--- src/rtl/expr_share_arb_if.sv ---
// Requester/response channel bundle for expr_share_arb: two request channels
// carrying operand bundles and two response channels sharing one result bus.
interface expr_share_arb_if #(
    parameter int OPW  = 60,
    parameter int RESW = 90
);
    logic            req0_valid;
    logic            req1_valid;
    logic            req0_ready;
    logic            req1_ready;
    logic [OPW-1:0]  req0_ops;
    logic [OPW-1:0]  req1_ops;
    logic            rsp0_valid;
    logic            rsp1_valid;
    logic            rsp0_ready;
    logic            rsp1_ready;
    logic [RESW-1:0] rsp_y;

    modport master (
        output req0_valid, req1_valid, req0_ops, req1_ops, rsp0_ready, rsp1_ready,
        input  req0_ready, req1_ready, rsp0_valid, rsp1_valid, rsp_y
    );

    modport slave (
        input  req0_valid, req1_valid, req0_ops, req1_ops, rsp0_ready, rsp1_ready,
        output req0_ready, req1_ready, rsp0_valid, rsp1_valid, rsp_y
    );
endinterface

--- src/rtl/expr_share_arb.sv ---
// Round-robin arbiter/sequencer sharing one combinational evaluator between two
// requesters. Optional macro EXPR_ARB_SETTLE_EN adds a SETTLE cycle before CAPTURE.
module expr_share_arb #(
    parameter int OPW  = 60,
    parameter int RESW = 90,
    parameter int CNTW = 8
) (
    input  logic                 clk,
    input  logic                 reset,
    expr_share_arb_if.slave      req_rsp,
    output logic [OPW-1:0]       ex_ops,
    input  logic [RESW-1:0]      ex_y,
    output logic                 busy,
    output logic [CNTW-1:0]      done_cnt,
    output logic [2:0]           state_dbg
);

    typedef enum logic [2:0] {
        IDLE    = 3'd0,
        DRIVE   = 3'd1,
`ifdef EXPR_ARB_SETTLE_EN
        SETTLE  = 3'd2,
`endif
        CAPTURE = 3'd3,
        RESP    = 3'd4
    } state_t;

    state_t          state;
    state_t          state_nxt;
    logic [OPW-1:0]  op_q;
    logic [RESW-1:0] res_q;
    logic            gnt_q;
    logic            last_grant;
    logic            pick0;
    logic            pick1;
    logic            accept;
    logic            rsp_hs;

    // Handshakes: a transfer happens on a rising edge where valid && ready.
    // Valids never depend on readys; readys may follow valids combinationally.
    // A response valid holds, with rsp_y stable, until its ready is seen.
    always_comb begin
        pick0 = req_rsp.req0_valid && (!req_rsp.req1_valid || last_grant);
        pick1 = req_rsp.req1_valid && (!req_rsp.req0_valid || !last_grant);
    end

    assign accept = (state == IDLE) && (pick0 || pick1);
    assign rsp_hs = (state == RESP) && (gnt_q ? req_rsp.rsp1_ready : req_rsp.rsp0_ready);

    always_ff @(posedge clk) begin
        if (reset) state <= IDLE;
        else       state <= state_nxt;
    end

    always_comb begin
        state_nxt = state;
        case (state)
            IDLE:    if (accept) state_nxt = DRIVE;
`ifdef EXPR_ARB_SETTLE_EN
            DRIVE:   state_nxt = SETTLE;
            SETTLE:  state_nxt = CAPTURE;
`else
            DRIVE:   state_nxt = CAPTURE;
`endif
            CAPTURE: state_nxt = RESP;
            RESP:    if (rsp_hs) state_nxt = IDLE;
            default: state_nxt = IDLE;
        endcase
    end

    always_comb begin
        req_rsp.req0_ready = 1'b0;
        req_rsp.req1_ready = 1'b0;
        req_rsp.rsp0_valid = 1'b0;
        req_rsp.rsp1_valid = 1'b0;
        busy               = (state != IDLE);
        if (state == IDLE) begin
            req_rsp.req0_ready = pick0;
            req_rsp.req1_ready = pick1;
        end
        if (state == RESP) begin
            req_rsp.rsp0_valid = !gnt_q;
            req_rsp.rsp1_valid = gnt_q;
        end
    end

    // op_q only moves on accept, so the evaluator sees a fixed input from DRIVE to RESP.
    always_ff @(posedge clk) begin
        if (reset) begin
            op_q       <= '0;
            res_q      <= '0;
            gnt_q      <= 1'b0;
            last_grant <= 1'b1;
            done_cnt   <= '0;
        end else begin
            if (accept) begin
                op_q       <= pick1 ? req_rsp.req1_ops : req_rsp.req0_ops;
                gnt_q      <= pick1;
                last_grant <= pick1;
            end
            if (state == CAPTURE) res_q <= ex_y;
            if (rsp_hs) done_cnt <= done_cnt + CNTW'(1);
        end
    end

    assign ex_ops        = op_q;
    assign req_rsp.rsp_y = res_q;
    assign state_dbg     = state;

endmodule

--- src/flat_wrapper.sv ---
// flat-port wrapper written by rule: the top's interface ports become plain ports
module expr_share_arb_flat 
#(
    parameter int OPW  = 60,
    parameter int RESW = 90,
    parameter int CNTW = 8
)
  (clk, reset, ex_ops, ex_y, busy, done_cnt, state_dbg, req_rsp_req0_valid, req_rsp_req1_valid, req_rsp_req0_ops, req_rsp_req1_ops, req_rsp_rsp0_ready, req_rsp_rsp1_ready, req_rsp_req0_ready, req_rsp_req1_ready, req_rsp_rsp0_valid, req_rsp_rsp1_valid, req_rsp_rsp_y);
  expr_share_arb_if #(.OPW(OPW), .RESW(RESW)) req_rsp_i ();
  input  logic clk;
  input  logic reset;
  output logic [OPW-1:0] ex_ops;
  input  logic [RESW-1:0] ex_y;
  output logic busy;
  output logic [CNTW-1:0] done_cnt;
  output logic [2:0] state_dbg;
  input wire logic [$bits(req_rsp_i.req0_valid)-1:0] req_rsp_req0_valid;
  input wire logic [$bits(req_rsp_i.req1_valid)-1:0] req_rsp_req1_valid;
  input wire logic [$bits(req_rsp_i.req0_ops)-1:0] req_rsp_req0_ops;
  input wire logic [$bits(req_rsp_i.req1_ops)-1:0] req_rsp_req1_ops;
  input wire logic [$bits(req_rsp_i.rsp0_ready)-1:0] req_rsp_rsp0_ready;
  input wire logic [$bits(req_rsp_i.rsp1_ready)-1:0] req_rsp_rsp1_ready;
  output wire logic [$bits(req_rsp_i.req0_ready)-1:0] req_rsp_req0_ready;
  output wire logic [$bits(req_rsp_i.req1_ready)-1:0] req_rsp_req1_ready;
  output wire logic [$bits(req_rsp_i.rsp0_valid)-1:0] req_rsp_rsp0_valid;
  output wire logic [$bits(req_rsp_i.rsp1_valid)-1:0] req_rsp_rsp1_valid;
  output wire logic [$bits(req_rsp_i.rsp_y)-1:0] req_rsp_rsp_y;
  assign req_rsp_i.req0_valid = req_rsp_req0_valid;
  assign req_rsp_i.req1_valid = req_rsp_req1_valid;
  assign req_rsp_i.req0_ops = req_rsp_req0_ops;
  assign req_rsp_i.req1_ops = req_rsp_req1_ops;
  assign req_rsp_i.rsp0_ready = req_rsp_rsp0_ready;
  assign req_rsp_i.rsp1_ready = req_rsp_rsp1_ready;
  assign req_rsp_req0_ready = req_rsp_i.req0_ready;
  assign req_rsp_req1_ready = req_rsp_i.req1_ready;
  assign req_rsp_rsp0_valid = req_rsp_i.rsp0_valid;
  assign req_rsp_rsp1_valid = req_rsp_i.rsp1_valid;
  assign req_rsp_rsp_y = req_rsp_i.rsp_y;
  expr_share_arb #(.OPW(OPW), .RESW(RESW), .CNTW(CNTW)) u_core (.clk(clk), .reset(reset), .req_rsp(req_rsp_i), .ex_ops(ex_ops), .ex_y(ex_y), .busy(busy), .done_cnt(done_cnt), .state_dbg(state_dbg));
endmodule
--- config.mk ---
export PLATFORM = ihp-sg13g2
export DESIGN_NAME = expr_share_arb_flat
export DESIGN_NICKNAME = d
export VERILOG_FILES = /design/src/rtl/expr_share_arb_if.sv /design/src/rtl/expr_share_arb.sv /design/src/flat_wrapper.sv
export SDC_FILE = /design/constraint.sdc
export NUM_CORES = 1
export LEC_CHECK = 0
export BUFFER_PORTS_ARGS = -buffer_cell sg13g2_buf_4
export CORE_ASPECT_RATIO = 1.4
export CORE_MARGIN = 22
export CORE_UTILIZATION = 49
export DETAILED_ROUTE_END_ITERATION = 10
export PLACE_DENSITY_LB_ADDON = 0.12
export SLEW_MARGIN = 20
export SYNTH_ARGS = -nofsm -noshare
export SYNTH_HDL_FRONTEND = slang
export SYNTH_SLANG_ARGS = --single-unit
--- constraint.sdc ---
create_clock -name clk -period 0.9 [get_ports clk]
set_input_delay 0 -clock clk [delete_from_list [all_inputs] [get_ports clk]]
set_output_delay 0 -clock clk [all_outputs]
set_load 0.03 [all_outputs]
--- ihp-sg13g2_excerpts/config.mk ---
# From ihp-sg13g2/config.mk (excerpt)
# The design's config.mk overrides what is set with ?=.
export DONT_USE_CELLS += \
sg13g2_lgcp_1 \
sg13g2_sighold \
sg13g2_slgcp_1 \
sg13g2_dfrbp_2
export IO_PLACER_V ?= Metal2
export IO_PLACER_H ?= Metal3
export MIN_ROUTING_LAYER    ?= Metal2
export MAX_ROUTING_LAYER    ?= Metal5
--- ihp-sg13g2_excerpts/tech.lef ---
# From ihp-sg13g2/lef/sg13g2_tech.lef (excerpt)
LAYER Metal2
  TYPE ROUTING ;
  DIRECTION VERTICAL ;
  PITCH 0.48 ;
  WIDTH 0.20 ;
END Metal2
LAYER Metal3
  TYPE ROUTING ;
  DIRECTION HORIZONTAL ;
  PITCH 0.42 ;
  WIDTH 0.20 ;
END Metal3
LAYER Metal4
  TYPE ROUTING ;
  DIRECTION VERTICAL ;
  PITCH 0.48 ;
  WIDTH 0.20 ;
END Metal4
LAYER Metal5
  TYPE ROUTING ;
  DIRECTION HORIZONTAL ;
  PITCH 0.42 ;
  WIDTH 0.20 ;
END Metal5
# From ihp-sg13g2/lef/sg13g2_stdcell.lef (excerpt)
SITE CoreSite
  CLASS CORE ;
  SIZE 0.48 BY 3.78 ;
END CoreSite
--- ihp-sg13g2_excerpts/setRC.tcl ---
# From ihp-sg13g2/setRC.tcl (excerpt)
# kohm/um and pF/um, for estimates until the routed wires are extracted.
set_layer_rc -layer Metal2 -resistance 2.53519E-03 -capacitance 1.69121E-04
set_layer_rc -layer Metal3 -resistance 1.54329E-03 -capacitance 1.82832E-04
set_layer_rc -layer Metal4 -resistance 6.31424E-04 -capacitance 1.66454E-04
set_layer_rc -layer Metal5 -resistance 6.84051E-04 -capacitance 8.57431E-05
set_wire_rc -signal -resistance 2.07259E-03 -capacitance 1.73072E-04
set_wire_rc -clock -resistance 2.48603E-03 -capacitance 1.44812E-04
--- ihp-sg13g2_excerpts/cells.lib ---
/* Excerpt of the cell library that the flow read, with its values unchanged. It holds, for a
   selection of cell families, the type with the most instances after synthesis (run 1). It also
   covers part of the worst setup path after synthesis (run 1). Some of that path's arcs have their
   delay table, with only the index points near the path's slews and loads. The other tables are
   samples, cut to their first index points. Everything else is left out. */
/* ihp-sg13g2/lib/sg13g2_stdcell_typ_1p20V_25C.lib */
library (sg13g2_stdcell_typ_1p20V_25C) {
  delay_model : table_lookup;
  capacitive_load_unit (1,pf);
  leakage_power_unit : "1pW";
  time_unit : "1ns";
  voltage_unit : "1V";
  nom_temperature : 25;
  nom_voltage : 1.2;
  operating_conditions (sg13g2_stdcell_typ_1p20V_25C) {
    process : 1;
    temperature : 25;
    voltage : 1.2;
  }
  lu_table_template (TIMING_DELAY_7x7ds1) {
    variable_1 : input_net_transition;
    variable_2 : total_output_net_capacitance;
  }
  power_lut_template (passive_POWER_7x1ds1) {
    variable_1 : input_transition_time;
  }
  cell (sg13g2_a21oi_1) {
    area : 9.072;
    cell_leakage_power : 114.477;
    pin (Y) {
      direction : "output";
      function : "!((A1*A2)+B1)";
    }
    pin (A1) {
      direction : "input";
      capacitance : 0.00301392;
    }
    pin (A2) {
      direction : "input";
      capacitance : 0.00304949;
    }
    pin (B1) {
      direction : "input";
      capacitance : 0.00287829;
    }
  }
  cell (sg13g2_buf_4) {
    area : 14.5152;
    pin (X) {
      direction : "output";
      function : "A";
      timing () {
        related_pin : "A";
        timing_sense : positive_unate;
        timing_type : combinational;
        cell_rise (TIMING_DELAY_7x7ds1) {
          index_1 ("0.0966, 0.174");
          index_2 ("0.001, 0.0936");
          values ( \
            "0.112562, 0.189354", \
            "0.142069, 0.221334" \
          );
        }
      }
    }
    pin (A) {
      direction : "input";
      capacitance : 0.00370215;
    }
  }
  cell (sg13g2_dfrbpq_1) {
    area : 48.9888;
    cell_leakage_power : 510.516;
    pin (Q) {
      direction : "output";
      function : "IQ";
      timing () {
        related_pin : "CLK";
        timing_sense : non_unate;
        timing_type : rising_edge;
        cell_rise (TIMING_DELAY_7x7ds1) {
          index_1 ("0.0186, 0.0966");
          index_2 ("0.0234, 0.039");
          values ( \
            "0.221556, 0.264872", \
            "0.259702, 0.303134" \
          );
        }
      }
    }
    pin (CLK) {
      direction : "input";
      capacitance : 0.00276968;
      internal_power () {
        rise_power (passive_POWER_7x1ds1) {
          index_1 ("0.0186, 0.0966");
          values ( \
            "0.0110468, 0.0106605" \
          );
        }
      }
    }
    pin (D) {
      direction : "input";
      capacitance : 0.00141962;
    }
    pin (RESET_B) {
      direction : "input";
      capacitance : 0.00508666;
    }
    ff (IQ,IQN) {
      clear : "RESET_B'";
      clocked_on : "CLK";
      next_state : "D";
    }
  }
  cell (sg13g2_inv_1) {
    area : 5.4432;
    pin (Y) {
      direction : "output";
      function : "!(A)";
      timing () {
        related_pin : "A";
        timing_sense : negative_unate;
        timing_type : combinational;
        cell_rise (TIMING_DELAY_7x7ds1) {
          index_1 ("0.0186, 0.0966, 0.174");
          index_2 ("0.0234, 0.039");
          values ( \
            "0.0848969, 0.128137", \
            "0.127379, 0.172342", \
            "0.16103, 0.211237" \
          );
        }
      }
    }
    pin (A) {
      direction : "input";
      capacitance : 0.00286745;
    }
  }
  cell (sg13g2_nand2_1) {
    area : 7.2576;
    cell_leakage_power : 81.2456;
    pin (Y) {
      direction : "output";
      function : "!(A*B)";
    }
    pin (A) {
      direction : "input";
      capacitance : 0.00288593;
    }
    pin (B) {
      direction : "input";
      capacitance : 0.00297812;
    }
  }
  cell (sg13g2_nand2b_1) {
    area : 9.072;
    pin (Y) {
      direction : "output";
      function : "!(!A_N*B)";
      timing () {
        related_pin : "B";
        timing_sense : negative_unate;
        timing_type : combinational;
        cell_fall (TIMING_DELAY_7x7ds1) {
          index_1 ("0.0186, 0.0966");
          index_2 ("0.001, 0.0234, 0.039");
          values ( \
            "0.0378554, 0.132506, 0.196462", \
            "0.0611691, 0.167966, 0.232847" \
          );
        }
      }
    }
    pin (A_N) {
      direction : "input";
      capacitance : 0.00224218;
    }
    pin (B) {
      direction : "input";
      capacitance : 0.00302537;
    }
  }
  cell (sg13g2_nor3_2) {
    area : 16.3296;
    pin (Y) {
      direction : "output";
      function : "!(A+B+C)";
      timing () {
        related_pin : "A";
        timing_sense : negative_unate;
        timing_type : combinational;
        cell_fall (TIMING_DELAY_7x7ds1) {
          index_1 ("0.0186, 0.0966");
          index_2 ("0.001, 0.0468");
          values ( \
            "0.0262725, 0.0810748", \
            "0.0566135, 0.128272" \
          );
        }
      }
    }
    pin (A) {
      direction : "input";
      capacitance : 0.00575969;
    }
    pin (B) {
      direction : "input";
      capacitance : 0.0057518;
    }
    pin (C) {
      direction : "input";
      capacitance : 0.00557185;
    }
  }
  cell (sg13g2_o21ai_1) {
    area : 9.072;
    cell_leakage_power : 126.64;
    pin (Y) {
      direction : "output";
      function : "!((A1+A2)*B1)";
    }
    pin (A1) {
      direction : "input";
      capacitance : 0.00337155;
    }
    pin (A2) {
      direction : "input";
      capacitance : 0.0033406;
    }
    pin (B1) {
      direction : "input";
      capacitance : 0.00320963;
    }
  }
}
# Cells and area after synthesis (run 1), for the excerpt's cell types
[synth_cell_usage]
columns = ["cell_type", "count", "total_area_um2"]
rows = [
  ["nand2_1", 186, 1349.9],
  ["dfrbpq_1", 163, 7985.2],
  ["a21oi_1", 96, 870.9],
  ["o21ai_1", 67, 607.8],
  ["inv_1", 61, 332.0],
  ["buf_4", 10, 145.2],
  ["nand2b_1", 2, 18.1],
  ["nor3_2", 1, 16.3],
  ["other types (23)", 222, 2580.0],
  ["all cells", 808, 13905.5],
]

# Slew, load and delay along the worst setup path after synthesis (run 1)
# Ideal clock, no wire load.
[synth_launch]
kind = "reg2reg"
launch_clk_at_ns = 0.0000
[synth_arcs]
columns = ["cell_type", "pins", "edge_in_out", "input_slew_ns", "output_load_pF", "cell_delay_ns", "t_out_ns"]
rows = [
  ["dfrbpq_1", "CLK to Q", "rise to rise", 0.0000, 0.0339, 0.2415, 0.2415],
  ["buf_4", "A to X", "rise to rise", 0.1450, 0.0281, 0.1540, 0.3954],
  ["nor3_2", "A to Y", "rise to fall", 0.0498, 0.0057, 0.0447, 0.4402],
  ["buf_2", "A to X", "fall to fall", 0.0531, 0.0282, 0.1140, 0.5541],
  ["inv_1", "A to Y", "fall to rise", 0.0558, 0.0360, 0.1408, 0.6949],
  ["nor2_1", "A to Y", "rise to fall", 0.1541, 0.0028, 0.0696, 0.7646],
  ["a21oi_1", "B1 to Y", "fall to rise", 0.0447, 0.0031, 0.0664, 0.8310],
  ["nand2b_1", "B to Y", "rise to fall", 0.0574, 0.0014, 0.0514, 0.8824],
]
[synth_capture]
arrival_time_ns = 0.8824
t_required_ns = 0.7794
setup_slack_ns = -0.1030

==> results of run 1 <==
-- metrics by stage --
step           hold WS (ns)  area (sq um)  std cells  TNS, ns
2_1_floorplan         0.106         15200        970    -1.93
3_3_place_gp          0.167         21700       1427    -5.59
3_5_place_dp          0.173         21700       1430   -14.55
-- logic make-up after synthesis --
logic type      Yosys count  share of synthesized area
flops                   163                      0.574
mux                       1                    0.00130
xor+xnor                  3                    0.00313
other cells               1                   0.000522
simple gates            280                      0.177
compound gates          224                      0.170
buf+inv                 136                     0.0740
-- synthesized netlist by cell type, types with 2 or more instances --
| master | instances | share of area |
|---|---|---|
| a21oi_1 | 96 | 0.063 |
| a221oi_1 | 60 | 0.063 |
| and2_1 | 3 | 0.0020 |
| and3_1 | 2 | 0.0018 |
| and4_1 | 2 | 0.0021 |
| buf_1 | 29 | 0.015 |
| buf_2 | 35 | 0.023 |
| buf_4 | 10 | 0.010 |
| dfrbpq_1 | 163 | 0.57 |
| inv_1 | 61 | 0.024 |
| nand2_1 | 186 | 0.097 |
| nand2b_1 | 2 | 0.0013 |
| nand3_1 | 3 | 0.0020 |
| nand3b_1 | 61 | 0.056 |
| nand4_1 | 2 | 0.0016 |
| nor2_1 | 8 | 0.0042 |
| o21ai_1 | 67 | 0.044 |
| or3_1 | 4 | 0.0037 |
| xor2_1 | 2 | 0.0021 |
==> results.py, run 1 <==
metrics = {
    "clock_tree": {
        "post_cts_resized": 121,
        "cts-buffers-inserted": 49,
        "cts_buffer_depth": 3,
        "cts_htree_levels": 5,
        "cts_sinks": 163,
        "post-cts-setup-buffer-count": 16,
        "cts_hold_buf": 213,
        "root_buffer": "buf_8",
    },
    "synth": {
        "synth_top_flop_cell": "dfrbpq_1",
        "synth-seq-area-share": 0.574,
        "synthCells": 808,
        "synth_area_sq_um": 13900,
        "synth_warnings": 1,
        "ys_seq_elements": 163,
        "syn_area_per_cell_sq_um": 17.2,
        "synth.distinct_cells": 31,
    },
    "floorplan": {
        "initial_core_util": 0.498,
        "die_h_um": 243,
        "dieWidth_um": 186,
        "ioPinCount": 382,
        "rows": 52,
    },
    "placed_design": {
        "post-dp-hpwl_um": 35000,
        "dpl_worst_slack_ns": -0.457,
        "gp_congestion": 0.629,
        "portBuffers": 381,
    },
    "outcome": {
        "status": "aborted with a tool error",
        "error": "[ERROR DPL-0033] detailed placement checks failed during check placement.",
        "lastStage": "clock tree synthesis (4_1_cts)",
    },
}
==> run 2, diff against run 1 <==
--- a/config.mk
+++ b/config.mk
@@ -6,11 +6,10 @@
 export NUM_CORES = 1
 export LEC_CHECK = 0
 export BUFFER_PORTS_ARGS = -buffer_cell sg13g2_buf_4
-export CORE_ASPECT_RATIO = 1.4
 export CORE_MARGIN = 22
-export CORE_UTILIZATION = 49
+export CORE_UTILIZATION = 35
 export DETAILED_ROUTE_END_ITERATION = 10
-export PLACE_DENSITY_LB_ADDON = 0.12
+export PLACE_DENSITY_LB_ADDON = 0.15
 export SLEW_MARGIN = 20
 export SYNTH_ARGS = -nofsm -noshare
 export SYNTH_HDL_FRONTEND = slang
==> results.py, run 2 <==
metrics = {
    "critical_path": {
        "critical_path_required_ns": 1.12,
        "rr_worst_depth": 7,
        "r2r_slack_ns": -0.25,
        "cp-start-kind": "flip-flop",
        "worstPathArrival_ns": 1.37,
        "worstSetupStartpoint": "u_core.state_dbg[2]",
        "r2r-start": "u_core.state_dbg[2]",
        "critPathMaxFanout": 8,
        "reg2reg_to": "u_core.ex_ops[55]",
        "end_kind": "flip-flop",
        "worstSetupPathType": "flip-flop to flip-flop",
    },
    "synth": {
        "synthMuxAreaShare": 0.00130,
        "synth_top_cell_by_area": "dfrbpq_1",
        "synth_xor_xnor_area_share": 0.00313,
        "synth_top_flop_cell": "dfrbpq_1",
        "syn_area_per_cell_sq_um": 17.2,
        "ys_seq_elements": 163,
        "yosysTopAreaCellShare": 0.574,
        "synth_comb_area_leader": "simple AND/OR/NAND/NOR gates",
        "synthCells": 808,
        "synth_area_sq_um": 13900,
        "yosys-top-cells-area": "dfrbpq_1, nand2_1, a221oi_1, a21oi_1, nand3b_1",
        "synth_compound_area_frac": 0.170,
        "synthTopCellsByCount": "nand2_1, dfrbpq_1, a21oi_1",
        "yosys.area_share.simple": 0.177,
        "synth_warnings": 1,
        "synth.distinct_cells": 31,
        "synthMostInstantiatedCell": "nand2_1",
        "synth-seq-area-share": 0.574,
    },
    "power_and_ir_drop": {
        "p_seq_frac": 0.474,
        "pwr-share-clk": 0.349,
        "cellInternalPower_uw": 17900,
        "combPwrFrac": 0.177,
        "p_switching_uw": 4320,
        "p_sw_frac": 0.194,
        "power_density_nw_per_um2": 782,
        "peakVddDrop_mv": 40.6,
        "p_leak_uw": 1.02,
    },
    "outcome": {
        "violations": "fanout limit, setup timing",
        "status": "finished, violations left",
    },
    "drt": {
        "routed_wl_um": 51000,
        "drtPass1Iterations": 4,
        "routedWlPerCell_um": 29.7,
        "drc": 0,
        "ant_nets": 0,
        "vias_per_cell": 5.28,
        "drt_iter0_markers": 575,
        "vias": 9060,
    },
    "run": {
        "cap_violations": 0,
    },
    "min_path": {
        "min_from": "req_rsp_req0_valid",
        "hold_class": "input pin to flip-flop",
        "hold_path_end": "u_core.state_dbg[0]",
        "min_path_cells": 4,
    },
    "sta": {
        "rsz0062_at_grt": "yes",
        "finalHoldWorstSlack_ns": 0.0121,
        "setup_ws_ns": -0.246,
        "max_freq_mhz": 873,
        "hold_viol_final": 0,
        "worst_slew_pin_slew_ns": 0.241,
        "setup_violations": 165,
        "drv_fanout": 1,
        "fin_crit_ns": 1.15,
        "fin_tns_setup_ns": -19.12,
        "skew_ns": 0.00562,
        "period_share": 1.27,
        "relSlewSlack": 0.904,
        "slew_violations": 0,
    },
    "layout": {
        "largest_register_ffs": 90,
        "final_common_cell": "buf_4",
        "final_cells": 1716,
        "final_cell_mix": "buf_4, dlygate4sd3_1, tiehi",
        "final_area_sq_um": 28400,
        "n_antenna_cell": 0,
        "fin_nets": 1929,
        "drive_gt1_frac": 0.384,
        "area_growth_pct": 104,
        "num-fill-cells": 1614,
    },
    "clock_tree": {
        "root_buffer": "buf_8",
        "cts_buffer_depth": 3,
        "clk_pin_slew_worst_paths_ns": 0.03,
        "tritoncts": "done",
        "cts_htree_levels": 5,
        "cts_sinks": 163,
        "insertion_delay_ns": 0.37,
        "cts-buffers-inserted": 49,
    },
    "floorplan": {
        "rows": 52,
        "die_h_um": 243,
        "taps": 0,
        "dieWidth_um": 243,
        "core_sq_um": 39200,
        "die_area_sq_um": 59200,
        "initial_core_util": 0.355,
        "ioPinCount": 382,
    },
    "placed_design": {
        "place_area_sq_um": 21900,
        "gp_congestion": 0.610,
        "dp_cells": 1428,
        "post-dp-hpwl_um": 35500,
        "portBuffers": 381,
        "dpl_worst_slack_ns": -0.232,
    },
    "global_route": {
        "grtUsageTotal": 0.112,
        "grt_pass1_vias": 9583,
        "grt_first_pass_wirelength_um": 74400,
        "antenna_found_initial": 0,
        "grt_max_degree": 17,
        "grt_overflow": 0,
    },
}
[run 2: worst max-delay path by stage]
stage	end	slack [ns]	depth (start not counted)
after CTS	req_rsp_req0_ready	-0.23	5
after global routing	u_core.ex_ops[13]	-0.31	7
after global placement	u_core.ex_ops[8]	-0.10	5
after floorplan	u_core.req_rsp.rsp_y[72]	-0.02	6
final	u_core.ex_ops[55]	-0.25	7
after detailed placement	u_core.ex_ops[23]	-0.23	8
[run 2: layer usage]
layer | wire (um) | vias to the layer above | track usage
Metal4 | 2360 | 2 | 0.00530
Metal5 | 12 | - | 0
Metal1 | - | 4567 | -
Metal2 | 27700 | 4190 | 0.295
Metal3 | 20900 | 301 | 0.164
[run 2: kinds of logic after synthesis]
group | Yosys count
AOI/OAI and AO/OA | 224
other | 1
muxes | 1
DFF | 163
buffers and inverters | 136
and+or+nand+nor | 280
xor gates and xnor gates | 3
[run 2: repair_timing]
action	in CTS	in global routing
endpoints found under the hold margin	153	0
endpoints found under the setup margin	156	169
pin swaps	139	15
hold buffers	212	0
gates resized for setup	152	38
setup buffers	16	13
[run 2: worst max-delay path: stages (launching register included)]
cell and delay (ns):
dfrbpq_2 0.19, nor3_2 0.13, buf_1 0.10, o21ai_1 0.12
buf_8 0.15, buf_8 0.09, buf_16 0.07, a221oi_1 0.14
[run 2: area by class of cell]
| class | count | area, sq um | area share |
|---|---|---|---|
| Clock buffer | 51 | 1520 | 0.0535 |
| Clock inverter | 3 | 16.3 | 0.000575 |
| Inverter | 61 | 345 | 0.0121 |
| Multi-Input combinational cell | 508 | 5340 | 0.188 |
| Sequential cell | 163 | 8000 | 0.282 |
| Tie cell | 163 | 1180 | 0.0417 |
| Timing Repair Buffer | 767 | 12000 | 0.422 |
[run 2: power groups by stage]
stage / Sequential, uW / Combinational, uW / Clock, uW
finish: 10500 / 3940 / 7750
global route: 10500 / 4170 / 8220
CTS: 10500 / 3800 / 7880
detailed placement: 10600 / 2850 / 0
global placement: 10600 / 2850 / 0
floorplan: 10900 / 846 / 0
[run 2: per-stage QoR]
step	util	total power, uW
floorplan	-	11800
global route	0.725	22900
global placement	0.558	13400
detailed placement	0.558	13500
finish	0.725	22200
CTS	0.719	22200
(Power assumes the default switching activity.)
==> run 3, diff against run 2 <==
--- a/config.mk
+++ b/config.mk
@@ -5,6 +5,7 @@
 export SDC_FILE = /design/constraint.sdc
 export NUM_CORES = 1
 export LEC_CHECK = 0
+export ABC_AREA = 1
 export BUFFER_PORTS_ARGS = -buffer_cell sg13g2_buf_4
 export CORE_MARGIN = 22
 export CORE_UTILIZATION = 35
==> results.py, run 3 <==
metrics = {
    "outcome": {
        "status": "finished, violations left",
        "violations": "fanout limit, setup timing",
    },
    "drt": {
        "ant_nets": 0,
        "vias_per_cell": 5.01,
        "drtPass1Iterations": 4,
        "routed_wl_um": 47500,
        "routedWlPerCell_um": 27.5,
        "drc": 0,
        "drt_iter0_markers": 433,
        "vias": 8643,
    },
    "critical_path": {
        "cp-start-kind": "flip-flop",
        "worstSetupPathType": "flip-flop to flip-flop",
        "worstPathArrival_ns": 1.36,
        "r2r-start": "u_core.state_dbg[2]",
        "critical_path_required_ns": 1.15,
        "critPathMaxFanout": 8,
        "worstSetupStartpoint": "u_core.state_dbg[2]",
        "end_kind": "flip-flop",
    },
    "clock_tree": {
        "cts-buffers-inserted": 49,
        "root_buffer": "buf_8",
        "tritoncts": "done",
        "cts_sinks": 163,
        "cts_buffer_depth": 3,
        "clk_pin_slew_worst_paths_ns": 0.03,
        "insertion_delay_ns": 0.38,
        "cts_htree_levels": 5,
    },
    "sta": {
        "fin_crit_ns": 1.11,
        "worst_slew_pin_slew_ns": 0.195,
        "rsz0062_at_grt": "yes",
        "setup_violations": 164,
        "period_share": 1.23,
        "max_freq_mhz": 900,
        "skew_ns": 0.00974,
        "relSlewSlack": 0.922,
        "slew_violations": 0,
        "setup_ws_ns": -0.211,
        "drv_fanout": 1,
        "hold_viol_final": 0,
        "fin_tns_setup_ns": -21.58,
    },
    "floorplan": {
        "core_sq_um": 39000,
        "initial_core_util": 0.354,
        "ioPinCount": 382,
        "taps": 0,
        "dieWidth_um": 243,
        "rows": 52,
        "die_area_sq_um": 58800,
        "die_h_um": 243,
    },
    "min_path": {
        "min_from": "req_rsp_req0_valid",
        "hold_class": "input pin to flip-flop",
    },
    "synth": {
        "yosysTopAreaCellShare": 0.579,
        "synthCells": 811,
        "synth_warnings": 1,
        "synthMostInstantiatedCell": "a21oi_1",
        "synthTopCellsByCount": "a21oi_1, dfrbpq_1, o21ai_1",
        "synth_top_flop_cell": "dfrbpq_1",
        "synth_top_cell_by_area": "dfrbpq_1",
        "yosys-top-cells-area": "dfrbpq_1, a21oi_1, o21ai_1, inv_1, nor2b_1",
        "synth-seq-area-share": 0.579,
        "syn_area_per_cell_sq_um": 17.0,
        "synth_area_sq_um": 13800,
        "ys_seq_elements": 163,
        "synth.distinct_cells": 23,
    },
    "global_route": {
        "grt_max_degree": 17,
        "grt_pass1_vias": 9169,
        "grt_first_pass_wirelength_um": 69400,
        "grt_overflow": 0,
        "antenna_found_initial": 0,
        "grtUsageTotal": 0.105,
    },
    "layout": {
        "largest_register_ffs": 90,
        "area_growth_pct": 99.9,
        "fin_nets": 1937,
        "final_common_cell": "buf_4",
        "final_cell_mix": "buf_4, dlygate4sd3_1, a21oi_1",
        "drive_gt1_frac": 0.343,
        "final_area_sq_um": 27600,
        "multi_input_area_sq_um": 4540,
        "n_antenna_cell": 0,
        "seq_area_sq_um": 7990,
        "num-fill-cells": 1647,
    },
    "run": {
        "cap_violations": 0,
    },
    "power_and_ir_drop": {
        "peakVddDrop_mv": 17.7,
        "finalPower_uw": 24300,
        "p_leak_uw": 1.05,
        "power_density_nw_per_um2": 881,
    },
    "placed_design": {
        "portBuffers": 381,
        "gp_congestion": 0.623,
        "post-dp-hpwl_um": 33200,
        "place_area_sq_um": 21200,
    },
}
[run 3: cell count changes after synthesis, sizes merged, moves of 59 or more]
cell    delta
o21ai     +84
a221oi    -60
a21oi    +119
nand3b    -60
nand2    -171
nor2b     +59
[run 3: where the power goes]
group	switching (uW)	internal [uW]
combinational	2420	3060
clock	2430	5300
sequential	292	10800
total	5140	19200
[run 3: critical path: stages, from the launching register on]
cell	delay, ns
dfrbpq_2	0.18
buf_2	0.09
inv_2	0.03
nand3_1	0.13
buf_8	0.16
buf_16	0.10
buf_1	0.08
buf_8	0.08
o21ai_1	0.09
a21oi_1	0.05
[run 3: through the flow]
stage	std cells	worst slack, ns	util	hold WS [ns]
after global placement	1430	-0.188	0.545	0.150
after CTS	1710	-0.176	0.694	0.111
after floorplan	973	-0.160	-	0.138
after global routing	1724	-0.265	0.708	0.138
after detailed placement	1430	-0.246	0.545	0.146
final	1724	-0.211	0.708	0.119
[run 3: worst paths after layout]
check / endpoint / slack (ns) / cells past startpoint
setup / recovery: u_core.req_rsp.rsp_y[76] / -0.21 / 9
hold / removal: u_core.last_grant / 0.12 / 7
setup reg to reg: u_core.req_rsp.rsp_y[76] / -0.21 / 9
hold reg to reg: u_core.req_rsp.rsp_y[34] / 0.29 / 2
[run 3: timing repair]
item                                    4_1_cts  5_1_grt
pin swaps                                    22       33
hold endpoints to repair                    160        0
endpoints found under the setup margin      165      168
setup buffers                                13       15
hold buffers                                213        0
gates resized for setup                      89       53
[run 3: logic make-up after synthesis]
| family | count (synthesis) | synth area share |
|---|---|---|
| simple gates | 110 | 0.0703 |
| flops | 163 | 0.579 |
| other cells | 1 | 0.000526 |
| buf+inv | 169 | 0.100 |
| xor+xnor | 1 | 0.00105 |
| compound gates | 367 | 0.249 |
[run 3: area by class of cell]
class | count | share of cell area
repair buffers | 763 | 0.426
multi-input cells | 478 | 0.165
clock inverters | 3 | 0.000592
clock buffers | 51 | 0.0550
flip-flops and latches | 163 | 0.290
tie cells | 163 | 0.0429
inverters | 103 | 0.0208
[run 3: metal layers]
metal   track usage  routed length (um)  part of all wire
Metal3        0.166               21200              0.45
Metal5            0                   3          0.000063
Metal4      0.00470                1480             0.031
Metal2        0.260               24800              0.52
==> run 4, diff against run 3 <==
==> constraint.sdc (replaced) <==
create_clock -name clk -period 0.95 [get_ports clk]
set_input_delay 0.0475 -clock clk [delete_from_list [all_inputs] [get_ports clk]]
set_output_delay 0.0475 -clock clk [all_outputs]
set_load 0.03 [all_outputs]
==> results.py, run 4 (synthesis results as in run 3) <==
metrics = {
    "critical_path": {
        "end_kind": "flip-flop",
        "r2r_slack_ns": -0.19,
        "cp_top_family": "buffers and inverters",
        "worstPathArrival_ns": 1.38,
        "cp_num_buf_inv": 4,
        "cp-start-kind": "flip-flop",
        "critical_path_required_ns": 1.19,
        "path_common_cell": "buf_8",
        "crit_chain": "nor3_2 -> nand3b_1 -> buf_1 -> nand2_2 -> buf_2 -> buf_8 -> buf_8 -> o21ai_1 -> a21oi_1",
        "cpMaxStageDelayCell": "dfrbpq_2",
        "worstSetupPathType": "flip-flop to flip-flop",
        "slowest_delay_ns": 0.18,
        "critPathMaxFanout": 7,
    },
    "drt": {
        "ant_nets": 0,
        "drt_iter0_markers": 528,
        "routed_wl_um": 47700,
        "drtPass1Iterations": 4,
        "drc": 0,
        "vias": 8829,
        "routedWlPerCell_um": 27.2,
        "vias_per_cell": 5.04,
    },
    "clock_tree": {
        "clk_pin_slew_worst_paths_ns": 0.03,
        "cts_buffer_depth": 3,
        "cts-buffers-inserted": 49,
        "root_buffer": "buf_8",
        "insertion_delay_ns": 0.37,
        "cts_sinks": 163,
        "tritoncts": "done",
        "cts_htree_levels": 5,
    },
    "layout": {
        "num-fill-cells": 1538,
        "largest_register_ffs": 90,
        "fin_nets": 1967,
        "final_cell_mix": "buf_4, dlygate4sd3_1, a21oi_1",
        "seq_area_sq_um": 7990,
        "drive_gt1_frac": 0.349,
        "utilization": 0.734,
        "final_common_cell": "buf_4",
        "n_antenna_cell": 0,
        "multi_input_area_sq_um": 4540,
        "area_growth_pct": 107,
    },
    "sta": {
        "skew_ns": 0.00490,
        "worst_slew_pin_slew_ns": 0.214,
        "fin_crit_ns": 1.14,
        "setup_ws_ns": -0.191,
        "hold_viol_final": 0,
        "drv_fanout": 1,
        "rsz0062_at_grt": "yes",
        "relSlewSlack": 0.915,
        "setup_violations": 164,
        "period_share": 1.20,
        "slew_violations": 0,
        "fin_tns_setup_ns": -19.77,
        "max_freq_mhz": 877,
    },
    "global_route": {
        "grt_overflow": 0,
        "grt_busiest_layer": "Metal2",
        "grt_max_degree": 17,
        "use_metal4": 0.00858,
        "grt_pass1_vias": 9095,
        "antenna_found_initial": 0,
        "use_metal2": 0.253,
        "grtUsageTotal": 0.105,
        "grtUsagemetal3": 0.167,
        "grt_first_pass_wirelength_um": 69000,
    },
    "outcome": {
        "violations": "fanout limit, setup timing",
        "status": "finished, violations left",
    },
    "floorplan": {
        "die_h_um": 243,
        "rows": 52,
        "core_sq_um": 39000,
        "dieWidth_um": 243,
        "die_area_sq_um": 58800,
        "initial_core_util": 0.354,
        "taps": 0,
        "ioPinCount": 382,
    },
    "power_and_ir_drop": {
        "peakVddDrop_mv": 15.3,
        "power_density_nw_per_um2": 815,
        "p_leak_uw": 1.02,
    },
    "min_path": {
        "hold_class": "input pin to flip-flop",
    },
    "placed_design": {
        "gp_congestion": 0.615,
        "post-dp-hpwl_um": 33400,
        "portBuffers": 381,
    },
    "run": {
        "cap_violations": 0,
    },
}
## run 4: cell types whose count changed in the layout (fill, tap and decap cells not counted), moves of 2 or more
cell           previous run  this run
a21oi_1                 184       187
a21oi_2                  31        28
buf_1                    67        79
buf_16                   31        55
buf_2                    30        34
buf_4                   388       385
buf_8                    85        80
dfrbpq_1                158       160
dfrbpq_2                  5         3
dlygate4sd3_1           213       210
nand2_1                  10         7
nand2_2                   6         9
## run 4: path summary, 6_finish.rpt
kind / startpoint / endpoint / cells past startpoint
max reg2reg: u_core.state_dbg[0] / u_core.ex_ops[3] / 9
max: u_core.state_dbg[0] / u_core.ex_ops[3] / 9
min: req_rsp_req1_ops[56] / u_core.ex_ops[56] / 4
min reg2reg: u_core.req_rsp.rsp_y[10] / u_core.req_rsp.rsp_y[10] / 2
## run 4: metal layers
metal | vias to the layer above | wire [um]
Metal1 | 4578 | -
Metal2 | 4056 | 24500
Metal3 | 193 | 21400
Metal4 | 2 | 1850
Metal5 | - | 0
## run 4: worst reg2reg max path: stages, from the launching register on
cell	delay, ns
dfrbpq_2	0.18
nor3_2	0.12
nand3b_1	0.12
buf_1	0.09
nand2_2	0.07
buf_2	0.11
buf_8	0.09
buf_8	0.08
o21ai_1	0.06
a21oi_1	0.08
## run 4: where the power goes
part	internal, uW	switching (uW)	total (uW)
Clock	5010	2290	7300
Combinational	3160	2350	5510
Sequential	10200	267	10500
## run 4: final cells by class
class | instances | share of cell area
clock inverters | 3 | 0.000571
clock buffers | 50 | 0.0529
tie cells | 163 | 0.0414
repair buffers | 793 | 0.447
multi-input cells | 478 | 0.159
inverters | 103 | 0.0203
flip-flops and latches | 163 | 0.279
## run 4: stage by stage
stage / area (sq um) / worst slack, ns / instances / total power (uW) / hold slack, ns
after floorplan: 15000 / -0.110 / 973 / 12500 / 0.185
after detailed placement: 21500 / -0.274 / 1453 / 14500 / 0.195
after global placement: 21500 / -0.101 / 1450 / 14400 / 0.193
final: 28600 / -0.191 / 1753 / 23300 / 0.0204
after CTS: 28100 / -0.168 / 1738 / 23200 / 0.00771
after global routing: 28600 / -0.291 / 1753 / 24100 / 0.0123
## run 4: repair_timing
item                                    in CTS  in global routing
resized for setup                          141                 54
pin swaps                                   23                 38
setup buffers                               23                 17
hold endpoints to repair                   154                  0
hold buffers                               210                  0
endpoints found under the setup margin     157                165
